===== src/rtl/ysyx_22040895_ifu_pkg.sv =====
// Shared types and constants for the instruction-fetch unit.
package ysyx_22040895_ifu_pkg;

    localparam int unsigned XLEN   = 64;
    localparam int unsigned INST_W = 32;
    localparam int unsigned DATA_W = 64;

    localparam logic [INST_W-1:0] NOP_INST    = 32'h0000_0013;
    localparam logic              RST_ENABLE  = 1'b0;
    localparam logic              CHIP_ENABLE = 1'b1;

    typedef enum logic [2:0] {
        IFU_IDLE  = 3'd0,
        IFU_REQ   = 3'd1,
        IFU_WAIT  = 3'd2,
        IFU_VALID = 3'd3,
        IFU_DRAIN = 3'd4
    } ifu_state_e;

    function automatic logic is_misaligned(input logic [XLEN-1:0] pc);
        return pc[1:0] != 2'b00;
    endfunction

endpackage


===== src/rtl/ysyx_22040895_ifu_wsel.sv =====
// Picks the 32-bit word addressed by addr[2] out of a 64-bit memory beat.
module ysyx_22040895_ifu_wsel
    import ysyx_22040895_ifu_pkg::*;
(
    input  logic              sel_i,
    input  logic [DATA_W-1:0] data_i,
    output logic [INST_W-1:0] word_o
);

    assign word_o = sel_i ? data_i[DATA_W-1:INST_W] : data_i[INST_W-1:0];

endmodule


===== src/rtl/ysyx_22040895_ifu.sv =====
// Instruction fetch: latches the PC, performs one imem read, hands {inst, pc}
// to decode over valid/ready, and stalls the PC stage while a fetch is in flight.
module ysyx_22040895_ifu
    import ysyx_22040895_ifu_pkg::*;
(
    input  logic              clk,
    input  logic              rst,
    input  logic [XLEN-1:0]   pc_i,
    input  logic              ce_i,
    input  logic              flush_i,
    output logic              imem_req_o,
    output logic [XLEN-1:0]   imem_addr_o,
    input  logic              imem_gnt_i,
    input  logic              imem_rvalid_i,
    input  logic [DATA_W-1:0] imem_rdata_i,
    output logic [INST_W-1:0] inst_o,
    output logic [XLEN-1:0]   inst_pc_o,
    output logic              inst_valid_o,
    input  logic              inst_ready_i,
    output logic              misalign_o,
    output logic              fetch_busy_o
);

    ifu_state_e        state_q;
    logic [XLEN-1:0]   pc_q;
    logic [INST_W-1:0] inst_q;
    logic              misalign_q;
    logic              req_q;
    logic              valid_q;
    logic              stale_q;
    logic [INST_W-1:0] rword;

    ysyx_22040895_ifu_wsel u_wsel (
        .sel_i  (pc_q[2]),
        .data_i (imem_rdata_i),
        .word_o (rword)
    );

    always_ff @(posedge clk) begin
        if (rst == RST_ENABLE) begin
            state_q    <= IFU_IDLE;
            pc_q       <= '0;
            inst_q     <= '0;
            misalign_q <= 1'b0;
            req_q      <= 1'b0;
            valid_q    <= 1'b0;
            // Remember a granted request that reset orphaned; its beat may still arrive.
            stale_q    <= (state_q == IFU_WAIT) || (state_q == IFU_DRAIN) ||
                          ((state_q == IFU_REQ) && imem_gnt_i) ||
                          (stale_q && !imem_rvalid_i);
        end else begin
            if (imem_rvalid_i) begin
                stale_q <= 1'b0;
            end
            case (state_q)
                IFU_IDLE: begin
                    if ((ce_i == CHIP_ENABLE) && !flush_i) begin
                        pc_q <= pc_i;
                        if (is_misaligned(pc_i)) begin
                            inst_q     <= NOP_INST;
                            misalign_q <= 1'b1;
                            valid_q    <= 1'b1;
                            state_q    <= IFU_VALID;
                        end else begin
                            misalign_q <= 1'b0;
                            req_q      <= 1'b1;
                            state_q    <= IFU_REQ;
                        end
                    end
                end
                IFU_REQ: begin
                    if (imem_gnt_i) begin
                        req_q   <= 1'b0;
                        state_q <= flush_i ? IFU_DRAIN : IFU_WAIT;
                    end else if (flush_i) begin
                        req_q   <= 1'b0;
                        state_q <= IFU_IDLE;
                    end
                end
                IFU_WAIT: begin
                    if (imem_rvalid_i) begin
                        if (flush_i) begin
                            state_q <= IFU_IDLE;
                        end else begin
                            inst_q  <= rword;
                            valid_q <= 1'b1;
                            state_q <= IFU_VALID;
                        end
                    end else if (flush_i) begin
                        state_q <= IFU_DRAIN;
                    end
                end
                IFU_VALID: begin
                    if (flush_i || inst_ready_i) begin
                        valid_q <= 1'b0;
                        state_q <= IFU_IDLE;
                    end
                end
                IFU_DRAIN: begin
                    if (imem_rvalid_i) begin
                        state_q <= IFU_IDLE;
                    end
                end
                default: begin
                    req_q   <= 1'b0;
                    valid_q <= 1'b0;
                    state_q <= IFU_IDLE;
                end
            endcase
        end
    end

    assign imem_req_o   = req_q;
    assign imem_addr_o  = {pc_q[XLEN-1:3], 3'b000};
    assign inst_o       = inst_q;
    assign inst_pc_o    = pc_q;
    assign inst_valid_o = valid_q;
    assign misalign_o   = misalign_q;
    assign fetch_busy_o = (state_q != IFU_IDLE) &&
                          !((state_q == IFU_VALID) && inst_ready_i);

    // A response beat is only legal while one is outstanding.
    a_rvalid_expected: assert property (@(posedge clk) disable iff (rst == RST_ENABLE)
        imem_rvalid_i |-> ((state_q == IFU_WAIT) || (state_q == IFU_DRAIN) || stale_q));

endmodule

===== config.mk =====
export PLATFORM = ihp-sg13g2
export DESIGN_NAME = ysyx_22040895_ifu
export DESIGN_NICKNAME = d
export VERILOG_FILES = /design/src/rtl/ysyx_22040895_ifu_pkg.sv /design/src/rtl/ysyx_22040895_ifu_wsel.sv /design/src/rtl/ysyx_22040895_ifu.sv
export SDC_FILE = /design/constraint.sdc
export NUM_CORES = 1
export LEC_CHECK = 0
export ABC_CLOCK_PERIOD_IN_PS = 3000
export BUFFER_PORTS_ARGS = -buffer_cell sg13g2_buf_4
export CELL_PAD_IN_SITES_DETAIL_PLACEMENT = 0
export CELL_PAD_IN_SITES_GLOBAL_PLACEMENT = 1
export CORE_MARGIN = 20
export CORE_UTILIZATION = 39
export CTS_CLUSTER_DIAMETER = 60
export CTS_CLUSTER_SIZE = 4
export DETAILED_ROUTE_END_ITERATION = 10
export PLACE_DENSITY_LB_ADDON = 0.25
export SYNTH_ARGS = -nofsm -noshare
export SYNTH_HDL_FRONTEND = slang
export SYNTH_SLANG_ARGS = --single-unit

===== constraint.sdc =====
create_clock -name clk -period 3 [get_ports clk]
set_input_delay 0.45 -clock clk [delete_from_list [all_inputs] [get_ports clk]]
set_output_delay 0.45 -clock clk [all_outputs]
set_load 0.02 [all_outputs]

==> results of run 1 <==
per-stage QoR:
step | setup WS (ns) | hold slack, ns | util [%]
after CTS | 1.32 | 0.291 | 60.2
final | 1.35 | 0.293 | 60.2
after global routing | 1.17 | 0.286 | 60.2
after floorplan | 1.74 | 0.325 | -
after detailed placement | 1.10 | 0.288 | 57.0
after global placement | 1.18 | 0.284 | 57.0
kinds of logic after synthesis:
logic type / Yosys count / synth area share, %
buf+inv: 124 / 14.1
compound gates: 143 / 13.2
mux: 34 / 6.17
simple gates: 199 / 16.5
other cells: 2 / 0.145
flops: 102 / 50.0
synthesized netlist by cell type (2+ instances only):
library cell | number | area (um^2)
buf_8 | 6 | 142
nor3_1 | 5 | 45.4
inv_1 | 4 | 21.8
nor2_1 | 6 | 43.5
and3_1 | 2 | 25.4
buf_16 | 7 | 318
nand4_1 | 29 | 316
nand3_1 | 2 | 18.1
buf_2 | 10 | 90.7
nor2_2 | 2 | 21.8
a221oi_1 | 2 | 29.0
and2_1 | 6 | 54.4
nand2_1 | 130 | 943
nand2b_1 | 5 | 45.4
o21ai_1 | 38 | 345
dfrbpq_1 | 102 | 5000
or2_1 | 3 | 27.2
nor2b_1 | 4 | 36.3
a21o_1 | 2 | 25.4
buf_1 | 78 | 566
buf_4 | 18 | 261
mux2_1 | 34 | 617
a21oi_1 | 100 | 907
and4_1 | 4 | 58.1
final cells by class:
cell class | count | area, um^2
Clock buffer | 17 | 749
Clock inverter | 10 | 54.4
Fill cell | 1318 | 9850
Inverter | 5 | 29.0
Multi-Input combinational cell | 376 | 3580
Sequential cell | 102 | 5000
Tie cell | 105 | 762
Timing Repair Buffer | 357 | 4750
power by group through the flow:
| stage | sequential, uW | combinational [uW] | clock, uW |
|---|---|---|---|
| floorplan | 2130 | 620 | 0 |
| global placement | 2090 | 940 | 0 |
| detailed placement | 2090 | 959 | 0 |
| CTS | 2080 | 963 | 1240 |
| global route | 2090 | 1040 | 1290 |
| finish | 2080 | 958 | 1210 |
worst min-delay path by stage:
stage / to / cells after the start / slack (ns) / start
after floorplan: misalign_o / 2 / 0.32 / misalign_o
after global placement: misalign_o / 2 / 0.28 / misalign_o
after detailed placement: misalign_o / 2 / 0.29 / misalign_o
after CTS: inst_pc_o[14] / 3 / 0.29 / pc_i[14]
after global routing: inst_pc_o[10] / 3 / 0.29 / pc_i[10]
final: misalign_o / 2 / 0.29 / misalign_o
sequential cells by signal, summed over array words and instances, names as in the netlist:
signal        cells
imem_req_o        1
inst_o           32
inst_pc_o        64
inst_valid_o      1
misalign_o        1
state_q           3
per-layer routing:
layer / GRT usage (%) / up-vias / part of all wire (%) / wire (um)
Metal5: 0 / - / 0 / 0
Metal4: 0 / 0 / 1.7 / 450
Metal3: 13.5 / 86 / 43 / 11600
Metal2: 23.2 / 2265 / 55 / 14900
Metal1: - / 2693 / - / -
tightest hold or removal path: stages, from the launching register on:
cell,delay [ns]
dfrbpq_1,0.18
inv_1,0.03
a21oi_1,0.05
==> flow_summary.toml, run 1 <==
[worst_setup_path]
max_stage_delay_ns = 0.22
crit_slowest_cell = "buf_1"
crit_path_end = "inst_pc_o[62]"
path_class = "flip-flop to flip-flop"
startpoint = "state_q[1]"
regToRegEndpoint = "inst_pc_o[62]"
crit_path_start_kind = "flip-flop"
worst-path-buf-inv = 4
arrival_ns = 1.81
cp_cell_sequence = "buf_1, nor2_2, and3_1, buf_1, buf_1, buf_1, nand2_1, a21oi_1"
cpMostUsedCell = "buf_1"
cp_top_family = "buffers and inverters"
ff2ff_path_depth = 8
reg2reg_slack_ns = 1.35
reg2reg_from = "state_q[1]"
crit_fanout = 8
cp_num_cells = 8
endpoint_kind = "flip-flop"
critical_path_required_ns = 3.16

[pwr]
powerDensity_mw_per_mm2 = 284
net-switching-power_uw = 989
internal_power_uw = 3250
finalPower_uw = 4240
ir_worst_vdd_mv = 12.8
pwr-share-clk_pct = 28.5
p_leak_uw = 0.739
comb_power_share_pct = 22.6
pwr-share-seq_pct = 48.9
switching_share_pct = 23.3

[sta]
fmax_mhz = 607
min_period_over_period_pct = 54.9
final_hold_viol_count = 0
rsz0062_at_grt = "no"
worst_pin_slew_ns = 0.551
fin_crit_ns = 1.65
final.setup.tns_ns = 0
finalSetupViolCount = 0
drv_fanout = 1
drv_slew = 0
clock_skew_ns = 0.00411
slew_headroom_pct = 78.0

[clock_network]
clkLatencyLatePin_ns = 0.30
clock_sinks = 102
clock_path_buffers = 2
cts-root-buf = "buf_8"
ctsResizeCount = 0
cts_tree = "done"
cts_made_buffers = 17
post-cts-setup-buffers = 0
cts.htree.levels = 4
clk_pin_slew_ns = 0.03
hold_buffers = 0

[logic_synthesis]
seq_area_frac_synth_pct = 50.0
synth.avg_cell_area_um2 = 16.6
synth_ff_type = "dfrbpq_1"
yosysWarnings = 1
syn_area_mm2 = 0.0100
synthCells = 604
ys_seq_elements = 102
netlist-cell-type-count = 29

[floorplanning]
start_util_pct = 40.4
tap_cells = 0
die_x_um = 200
dieArea_mm2 = 0.0400
io_pins = 299
coreArea_mm2 = 0.0248
die_h_um = 200
fp-row-count = 41

[layout]
stdcell_area_mm2 = 0.0149
most-common-layout-cells = "buf_4 (295), nand2_1 (130), dfrbpq_1 (102), tiehi (102), a21oi_1 (100)"
area_growth_pct = 49.3
layout-drive-gt1-share_pct = 32.6
diodes = 0
stdcell_count = 972
layout.nets = 1099
layout_commonest_cell = "buf_4"

[global_routing]
grt_antenna_before_repair = 0
gr-total-overflow = 0
grt_max_degree = 17
grt_pass1_wl_um = 39700
grt.total_usage_pct = 8.91
grt_pass1_vias = 5297

[routing]
vias = 5044
ant_nets = 0
wl_um = 27000
first_pass_iters = 4
remaining_drc_errors = 0
first_iter_violations = 220
viasPerCell = 5.19
wire_per_inst_um = 27.8

[min_path]
hold_class = "flip-flop to flip-flop"

[placement]
hpwl_um = 23200
place_congestion = 0.621
portBuffers = 295
placed_area_mm2 = 0.0141
post-place-cells = 945

[outcome]
status = "finished with violations"
violations = "fanout limit"

[run]
max-cap-violations = 0
Note: power is estimated with default switching activity, not from simulation.
==> inputs of run 2 (changes only) <==
Settings changed: ABC_CLOCK_PERIOD_IN_PS 3000 to 1600, CORE_UTILIZATION 39 to 36.
Clock period 3 ns to 1.6 ns, I/O delays scaled along.
==> run 2 against run 1 <==
Against the previous run: the run still ends with fanout limit unresolved; routed wire length shrank 0.15%; clock skew is 0.00081 ns lower; worst setup slack lost 1.1 ns; critical path depth shrank 3; worst hold slack lost 0.18 ns; register-to-register slack lost 1.0 ns; cell count increased by 2.0%; sequential cell count stayed put; largest cell class unchanged.
==> flow_summary.toml, run 2 (same netlist as run 1, synthesis figures left out) <==
[outcome]
status = "finished with violations"
violations = "fanout limit"

[min_path]
hold_class = "input port to flip-flop"
min_from = "pc_i[17]"

[floorplanning]
coreArea_mm2 = 0.0270
start_util_pct = 37.0
die_x_um = 207
tap_cells = 0
fp-row-count = 43
dieArea_mm2 = 0.0427
die_h_um = 207
io_pins = 299

[routing]
ant_nets = 0
first_pass_iters = 4
viasPerCell = 5.06
wl_um = 27000
remaining_drc_errors = 0
wire_per_inst_um = 27.2
first_iter_violations = 200
vias = 5014

[worst_setup_path]
startpoint = "state_q[0]"
cp_top_family = "buffers and inverters"
arrival_ns = 1.11
cp_cell_sequence = "buf_1, and2_1, a21oi_1, or2_1, buf_4"
crit_path_end = "fetch_busy_o"
critical_path_required_ns = 1.36
regToRegEndpoint = "inst_pc_o[46]"
endpoint_kind = "output pin"
reg2reg_slack_ns = 0.35
reg2reg_from = "state_q[1]"
crit_slowest_cell = "dfrbpq_1"
ff2ff_path_depth = 6
crit_path_start_kind = "flip-flop"
path_class = "flip-flop to output pin"
crit_fanout = 8
max_stage_delay_ns = 0.23
cp_num_cells = 5
worst-path-buf-inv = 2

[global_routing]
grt_pass1_wl_um = 40100
grt_pass1_vias = 5392
gr-total-overflow = 0
grt.total_usage_pct = 8.46
grt_max_degree = 17
grt_antenna_before_repair = 0

[pwr]
p_leak_uw = 0.864
internal_power_uw = 6140
switching_share_pct = 23.2
pwr-share-clk_pct = 28.4
powerDensity_mw_per_mm2 = 530
pwr-share-seq_pct = 48.8
finalPower_uw = 7990
comb_power_share_pct = 22.9
ir_worst_vdd_mv = 4.86
net-switching-power_uw = 1850

[placement]
post-place-cells = 964
pre_cts_slack_ns = 0.246
portBuffers = 295
place_congestion = 0.617
hpwl_um = 23300

[sta]
final.setup.tns_ns = 0
fin_crit_ns = 1.35
clock_skew_ns = 0.00331
rsz0062_at_grt = "no"
final_hold_viol_count = 0
slew_headroom_pct = 86.9
min_period_over_period_pct = 84.1
worst_pin_slew_ns = 0.328
fmax_mhz = 743
drv_fanout = 1
drv_slew = 0
setup_ws_ns = 0.255
finalSetupViolCount = 0

[clock_network]
clock_path_buffers = 2
cts.htree.levels = 4
clk_pin_slew_ns = 0.03
cts-root-buf = "buf_8"
cts_made_buffers = 17
clkLatencyLatePin_ns = 0.30
hold_buffers = 0
cts_tree = "done"
clock_sinks = 102
ctsResizeCount = 0
post-cts-setup-buffers = 0

[layout]
stdcell_count = 991
diodes = 0
layout-drive-gt1-share_pct = 33.0
area_growth_pct = 50.9
fillers = 1510
most-common-layout-cells = "buf_4 (296), nand2_1 (130), dfrbpq_1 (102), tiehi (102), a21oi_1 (100)"
largest_register_ffs = 64
layout.nets = 1118
layout_commonest_cell = "buf_4"
utilization_pct = 55.9

[run]
max-cap-violations = 0
## run 2: cell types whose count changed in the layout (fill, tap and decap cells not counted)
cell / previous run / this run
buf_4: 295 / 296
buf_1: 60 / 69
buf_2: 1 / 10
## run 2: worst min-delay path by stage
stage                    endpoint  slack (ns)  depth (start not counted)
global route        inst_pc_o[17]        0.08                          3
detailed placement     misalign_o        0.28                          2
global placement       misalign_o        0.28                          2
finish              inst_pc_o[17]        0.11                          3
floorplan              misalign_o        0.32                          2
CTS                 inst_pc_o[18]        0.09                          3
## run 2: through the flow
stage	area [um^2]	hold WS (ns)
floorplan	10700	0.325
global placement	14300	0.283
detailed placement	14300	0.281
CTS	15100	0.0882
global route	15100	0.0849
finish	15100	0.111
## run 2: power by group through the flow
stage	Clock (uW)	Sequential (uW)	Combinational (uW)
finish	2270	3900	1830
global route	2420	3920	1980
CTS	2330	3900	1840
detailed placement	0	3930	1830
global placement	0	3920	1810
floorplan	0	3990	1160
## run 2: tightest hold or removal path: stages
cell and delay (ns):
buf_4 0.06, nand2_1 0.03, a21oi_1 0.05
## run 2: metal layers
metal	routed length (um)	vias up	global-route usage [%]
Metal2	14600	2217	21.4
Metal5	0	-	0
Metal3	11900	69	13.3
Metal1	-	2728	-
Metal4	480	0	0
## run 2: layout make-up
class / count / area [um^2] / share of cell area [%]
clock inverters: 10 / 54.4 / 0.361
inverters: 5 / 29.0 / 0.192
multi-input cells: 376 / 3580 / 23.7
flip-flops and latches: 102 / 5000 / 33.1
clock buffers: 17 / 749 / 4.97
tie cells: 105 / 762 / 5.05
repair buffers: 376 / 4910 / 32.6
